$ cat src/rtl/load_sequencer.sv
// Load sequencer: issues one word-aligned memory read per load and
// returns the byte/half/word lane, sign- or zero-extended.
// Ports: clk_i, rst_i (sync, active-high); req_valid_i/req_ready_o,
//   req_addr_i, req_funct3_i (load request); mem_req_o, mem_addr_o,
//   mem_ack_i, mem_rdata_i (memory read); rsp_valid_o, rsp_data_o,
//   rsp_err_o (one-cycle response pulse).
module load_sequencer #(
  parameter int DATA_WIDTH = 32,
  parameter int ADDR_WIDTH = 32
) (
  input  logic                  clk_i,
  input  logic                  rst_i,
  input  logic                  req_valid_i,
  output logic                  req_ready_o,
  input  logic [ADDR_WIDTH-1:0] req_addr_i,
  input  logic [2:0]            req_funct3_i,
  output logic                  mem_req_o,
  output logic [ADDR_WIDTH-1:0] mem_addr_o,
  input  logic                  mem_ack_i,
  input  logic [DATA_WIDTH-1:0] mem_rdata_i,
  output logic                  rsp_valid_o,
  output logic [DATA_WIDTH-1:0] rsp_data_o,
  output logic                  rsp_err_o
);

  typedef enum logic [1:0] {
    S_IDLE,
    S_WAIT,
    S_RESP,
    S_ERR
  } state_t;

  state_t                r_state, w_state_nxt;
  logic                  r_mem_req, w_mem_req_nxt;
  logic [ADDR_WIDTH-1:0] r_mem_addr, w_mem_addr_nxt;
  logic                  r_rsp_valid, w_rsp_valid_nxt;
  logic [DATA_WIDTH-1:0] r_rsp_data, w_rsp_data_nxt;
  logic                  r_rsp_err, w_rsp_err_nxt;
  logic [1:0]            r_addr_lo, w_addr_lo_nxt;
  logic [2:0]            r_funct3, w_funct3_nxt;

  logic                  w_bad;
  logic [7:0]            w_byte;
  logic [15:0]           w_half;
  logic [DATA_WIDTH-1:0] w_ext;

  // Illegal funct3 or misaligned address, judged on the live request
  always_comb begin
    w_bad = 1'b1;
    unique case (req_funct3_i)
      3'b000, 3'b100: w_bad = 1'b0;
      3'b001, 3'b101: w_bad = req_addr_i[0];
      3'b010:         w_bad = (req_addr_i[1:0] != 2'b00);
      default:        w_bad = 1'b1;
    endcase
  end

  // Lane select uses the captured offset, not the live request
  always_comb begin
    w_byte = mem_rdata_i[7:0];
    unique case (r_addr_lo)
      2'd0: w_byte = mem_rdata_i[7:0];
      2'd1: w_byte = mem_rdata_i[15:8];
      2'd2: w_byte = mem_rdata_i[23:16];
      2'd3: w_byte = mem_rdata_i[31:24];
    endcase
    w_half = r_addr_lo[1] ? mem_rdata_i[31:16]
                          : mem_rdata_i[15:0];
  end

  always_comb begin
    w_ext = mem_rdata_i;
    unique case (r_funct3)
      3'b000:  w_ext = {{24{w_byte[7]}}, w_byte};
      3'b100:  w_ext = {24'd0, w_byte};
      3'b001:  w_ext = {{16{w_half[15]}}, w_half};
      3'b101:  w_ext = {16'd0, w_half};
      default: w_ext = mem_rdata_i;
    endcase
  end

  always_comb begin
    w_state_nxt     = r_state;
    w_mem_req_nxt   = r_mem_req;
    w_mem_addr_nxt  = r_mem_addr;
    w_rsp_valid_nxt = 1'b0;
    w_rsp_data_nxt  = r_rsp_data;
    w_rsp_err_nxt   = 1'b0;
    w_addr_lo_nxt   = r_addr_lo;
    w_funct3_nxt    = r_funct3;
    unique case (r_state)
      S_IDLE: begin
        if (req_valid_i) begin
          w_addr_lo_nxt = req_addr_i[1:0];
          w_funct3_nxt  = req_funct3_i;
          if (w_bad) begin
            w_state_nxt     = S_ERR;
            w_rsp_valid_nxt = 1'b1;
            w_rsp_err_nxt   = 1'b1;
            w_rsp_data_nxt  = '0;
          end else begin
            w_state_nxt    = S_WAIT;
            w_mem_req_nxt  = 1'b1;
            w_mem_addr_nxt = {req_addr_i[ADDR_WIDTH-1:2], 2'b00};
          end
        end
      end
      S_WAIT: begin
        if (mem_ack_i) begin
          w_state_nxt     = S_RESP;
          w_mem_req_nxt   = 1'b0;
          w_rsp_valid_nxt = 1'b1;
          w_rsp_data_nxt  = w_ext;
        end
      end
      S_RESP: w_state_nxt = S_IDLE;
      S_ERR:  w_state_nxt = S_IDLE;
    endcase
  end

  always_ff @(posedge clk_i) begin
    if (rst_i) begin
      r_state     <= S_IDLE;
      r_mem_req   <= 1'b0;
      r_mem_addr  <= '0;
      r_rsp_valid <= 1'b0;
      r_rsp_data  <= '0;
      r_rsp_err   <= 1'b0;
      r_addr_lo   <= 2'b00;
      r_funct3    <= 3'b000;
    end else begin
      r_state     <= w_state_nxt;
      r_mem_req   <= w_mem_req_nxt;
      r_mem_addr  <= w_mem_addr_nxt;
      r_rsp_valid <= w_rsp_valid_nxt;
      r_rsp_data  <= w_rsp_data_nxt;
      r_rsp_err   <= w_rsp_err_nxt;
      r_addr_lo   <= w_addr_lo_nxt;
      r_funct3    <= w_funct3_nxt;
    end
  end

  assign req_ready_o = (r_state == S_IDLE);
  assign mem_req_o   = r_mem_req;
  assign mem_addr_o  = r_mem_addr;
  assign rsp_valid_o = r_rsp_valid;
  assign rsp_data_o  = r_rsp_data;
  assign rsp_err_o   = r_rsp_err;

endmodule

$ cat config.mk
export PLATFORM = asap7
export DESIGN_NAME = load_sequencer
export DESIGN_NICKNAME = d
export VERILOG_FILES = /design/src/rtl/load_sequencer.sv
export SDC_FILE = /design/constraint.sdc
export NUM_CORES = 1
export LEC_CHECK = 0
export ABC_AREA = 0
export BUFFER_PORTS_ARGS = -buffer_cell BUFx2_ASAP7_75t_R
export CORE_UTILIZATION = 45
export CORNER = BC
export CTS_CLUSTER_DIAMETER = 10
export CTS_CLUSTER_SIZE = 14
export DETAILED_ROUTE_END_ITERATION = 6
export PLACE_DENSITY = 0.73
export SYNTH_ARGS = -nofsm -noshare
export SYNTH_HDL_FRONTEND = slang
export SYNTH_SLANG_ARGS = --single-unit
export TNS_END_PERCENT = 10
$ cat constraint.sdc
# times in ps, capacitances in fF
create_clock -name clk_i -period 200 [get_ports clk_i]
set_input_delay 50 -clock clk_i [delete_from_list [all_inputs] [get_ports clk_i]]
set_output_delay 50 -clock clk_i [all_outputs]
set_load 2 [all_outputs]
[After elaboration in Yosys (flattened, before gate mapping)]
Index checks and enable logic that the tools add are counted.
Storage, ports and cells
  register bits: 72
  latch bits: 0
  memory bits (writable): 0
  bits in read-only memories: 0
  bits of input ports: 71
  output and inout port bits: 68
  word-level logic and storage cells: 62
  memories: 0
Cells by class
  add/sub/neg operators: 0
  multiply operators: 0
  div/mod/pow operators: 0
  order comparisons: 0
  equality and inequality tests: 17
  shifts and indexed selects: 0
  mux-type cells: 20
  bitwise operators: 2
  reduce and logical (&&, ||, !) cells: 15
Operators by type and width (count)
  32-bit case mux with 4 select lines: 1
  32-bit two-way mux: 3
  32-bit case mux with 2 select lines: 1
  8-bit case mux with 4 select lines: 1
  16-bit two-way mux: 1
  3-bit == test (second input constant): 4
  2-bit == test (second input constant): 4
  4-bit AND reduction: 2
  2-bit OR reduction: 4
  3-bit by 1-bit == test with 1-bit output (second input constant): 2
  3-bit logical NOT: 2
  1-bit two-way mux: 6
  2-bit two-way mux: 3
  2-bit != test (second input constant): 3
  2-bit case mux with 3 select lines: 1
  2-bit by 1-bit == test with 1-bit output (second input constant): 2
  2-bit logical NOT: 2
  1-bit case mux with 2 select lines: 2
  2-bit AND reduction: 2
  2-bit nonzero test: 2
  3-bit by 2-bit == test with 1-bit output (second input constant): 1
  1-bit case mux with 3 select lines: 1
  3-bit AND reduction: 1
  2-bit by 1-bit != test with 1-bit output (second input constant): 1
  1-bit NOT: 2

[Longest topological paths before layout]
  depth after elaboration: 6
  depth in mapped cells: 8
  depth with buffers taken out: 5

[Worst setup path before layout]
Ideal clock, no wire load.
  kind: input port to flip-flop
  start point: input port req_addr_i[1]
  end point: register r_rsp_data[27], in the netlist rsp_data_o[27]
  setup time: 13.6 ps
  data arrival time: 174.3 ps
  data required time: 186.4 ps
  setup slack: 12.1 ps
  stages: 7
  path buffers: 2
  path through: OR4x1 AND4x1 OR2x2 AO21x1 BUFx6f BUFx12f OAI22x1
On the way
  cells in the longest elaborated chain, start to end: 4
RTL lines
  from (decl): RTL line 15  | input logic [ADDR_WIDTH-1:0] req_addr_i,
  2-bit nonzero test: RTL line 53  | 3'b010: w_bad = (req_addr_i[1:0] != 2'b00);
  1-bit case mux with 3 select lines: RTL line 50  | unique case (req_funct3_i)
  2-bit by 1-bit != test with 1-bit output (no source line)
  4-bit AND reduction (no source line)
  to (signal assigned): RTL line 136  | r_rsp_data <= w_rsp_data_nxt;
  to (decl): RTL line 37  | logic [DATA_WIDTH-1:0] r_rsp_data, w_rsp_data_nxt;
No other way between the ends.
A chain may end at the register's enable or synchronous reset.

[Worst setup path in the final report]
  start point: register r_state[0]
  end point: output port req_ready_o
On the way
  cells in the longest elaborated chain, start to end: 1
RTL lines
  from (decl): RTL line 33  | state_t r_state, w_state_nxt;
  from (signal assigned): RTL line 132  | r_state <= w_state_nxt;
  2-bit logical NOT: RTL line 143  | assign req_ready_o = (r_state == S_IDLE);
  to (decl): RTL line 14  | output logic req_ready_o,
No other way between the ends.

==> flow_summary.json <==
{
  "htreeDepth": 3,
  "finalWeightedCongestion": 0.550,
  "drv_slew": 0,
  "row_count": 39,
  "worst_pin_slew_ps": 61.2,
  "synth_top_cells_by_area": "DFFHQNx1 (41%), OA211x2 (14%), INVx1 (7.6%)",
  "clkLatencyLatePin_ps": 46,
  "timing.fmax_ghz": 5.25,
  "grt_usage_pct": 8.58,
  "synth_common_cells": "INVx1 (90), DFFHQNx1 (72), OA211x2 (61), NAND2x1 (40), OAI22x1 (24)",
  "dp_slack_ps": -1.05,
  "cp.arrival_ps": 141,
  "drt_first_pass_iters": 4,
  "drc": 0,
  "post-route-min-period_ps": 191,
  "rsz0062_at_grt": "false",
  "setup_viol": 0,
  "postRouteAntennaNets": 0,
  "start_util_pct": 46.1,
  "synthArstFlopShare_pct": 0,
  "whs_path_depth": 2,
  "antenna_cells": 0,
  "core_um2": 112,
  "die_area_um2": 162,
  "final_cell_area_um2": 64.4,
  "ioPinCount": 139,
  "cp-end-kind": "output pin",
  "cts_tree": "done",
  "relSlewSlack_pct": 80.9,
  "cts_root_buf": "BUFx4",
  "powerDensity_mw_per_mm2": 22400,
  "yosys.cell_count.top_type": "INVx1",
  "cts_sinks": 72,
  "setup_slack_ps": 9.38,
  "fin_hold_ws_ps": 21.6,
  "fp.dieW_um": 12.7,
  "irDropWorstVdd_mv": 7.94,
  "min_period_over_period_pct": 95.3,
  "setup_tns_ps": 0,
  "cp_max_fo": 8,
  "clockBufferDepth": 2,
  "drive_gt1_share_pct": 47.8,
  "ys_seq_area_share_pct": 40.6,
  "yosys_register_bits": 72,
  "reg2reg_depth": 6,
  "yosysUniqueCellTypes": 29,
  "cp.required_ps": 150,
  "cap_violations": 0,
  "io_buffer_count": 136,
  "cts_resized": 0,
  "worstSetupStartpointType": "register",
  "syn_area_um2": 51.7,
  "viasPerCell": 6.59,
  "cts_buffers": 9,
  "final_core_util_pct": 57.5,
  "avgSynthCellArea_um2": 0.129,
  "postCtsSetupRepairBufs": 0,
  "cts_hold_buf": 0,
  "grt_pass1_wl_um": 1800,
  "synth_ff_type": "DFFHQNx1",
  "synth_top_cell_by_area": "DFFHQNx1",
  "hold_viol": 0,
  "drt_first_iter_violations": 140,
  "first_global_vias": 3795,
  "vias": 4073,
  "p_leak_nw": 37.9,
  "place_area_um2": 62.3,
  "drt_wl_total_um": 1140,
  "wl_per_cell_um": 1.85,
  "dpl.hpwl_um": 914,
  "hold_path_class": "in2reg",
  "status": "complete, no violations",
  "grt_max_degree": 26,
  "cts.clk_slew.worst_paths_ps": 18,
  "overflow": 0,
  "yosysWarnings": 1,
  "dieHeight_um": 12.7,
  "finalClockSkew_ps": 2.82,
  "setup.worst_path.class": "reg2out",
  "nNetsFinal": 606,
  "netlist.area_leader.share_pct": 40.6,
  "synth_cells": 402,
  "areaGrowthSynthToFinish_pct": 24.6
}
[cells in the final DEF, fill, tap and decap left out, types with 3 or more instances in the layout]
cell | netlist | final
BUFx2 | 17 | 136
INVx1 | 90 | 90
DFFHQNx1 | 72 | 72
OA211x2 | 61 | 61
NAND2x1 | 40 | 40
OAI22x1 | 24 | 24
AO21x1 | 16 | 15
AO22x1 | 14 | 14
AND2x2 | 12 | 12
BUFx3 | 3 | 10
BUFx4 | 0 | 9
AOI21x1 | 8 | 8
AO222x2 | 7 | 7
AND3x1 | 6 | 6
BUFx6f | 9 | 6
AND4x1 | 4 | 4
AO21x2 | 2 | 3
INVx3 | 0 | 3
[metrics by stage]
stage          instances  power [mW]
6_report             618        1.44
5_1_grt              618        1.48
4_1_cts              618        1.45
3_5_place_dp         602        1.03
3_3_place_gp         602        1.02
2_1_floorplan        403       0.941
[critical path: stages, from the launching register on]
cell and delay, ps:
DFFHQNx1 49, AND2x4 25, BUFx2 18
[layer usage]
metal,global-route usage (%),wire length [µm],vias up
M1,-,-,1634
M2,19.5,437,2072
M3,15.4,498,301
M4,4.32,152,66
M5,3.23,54,0
M6,0,0,0
M7,0,0,-
[final timing paths]
| kind | slack (ps) | to | startpoint |
|---|---|---|---|
| hold / removal | 22 | mem_addr_o[18] | req_addr_i[18] |
| setup / recovery | 9 | req_ready_o | r_state[0] |
| hold reg to reg | 36 | rsp_data_o[22] | rsp_data_o[22] |
| setup reg to reg | 17 | rsp_data_o[8] | r_addr_lo[1] |
[logic make-up (layout without fill, tap and decap cells)]
| kind of cell | Yosys count | in the layout | share of synthesized area [%] |
|---|---|---|---|
| compound gates | 138 | 138 | 32.9 |
| buf+inv | 122 | 259 | 14.2 |
| flops | 72 | 72 | 40.6 |
| other cells | 1 | 2 | 0.0846 |
| simple gates | 69 | 69 | 12.2 |
[power by group]
part / switching [mW] / total (mW) / internal (mW)
registers: 0.0272 / 0.621 / 0.594
clock network: 0.197 / 0.436 / 0.239
logic: 0.184 / 0.384 / 0.200
[registers in the layout, summed over array words and instances, names as in the netlist]
name / cells
mem_addr_o: 30
rsp_err_o: 1
r_funct3: 3
r_addr_lo: 2
r_state: 2
rsp_valid_o: 1
rsp_data_o: 32
mem_req_o: 1
[layout make-up]
class / count / area, µm²
clock buffers: 13 / 1.82
fillers: 615 / 47.6
clock inverters: 3 / 0.219
repair buffers: 152 / 11.7
inverters: 91 / 3.99
tie cells: 2 / 0.0875
flip-flops and latches: 72 / 21.0
well taps: 78 / 2.27
multi-input cells: 207 / 23.3
Note: power is estimated with default switching activity, not from simulation.
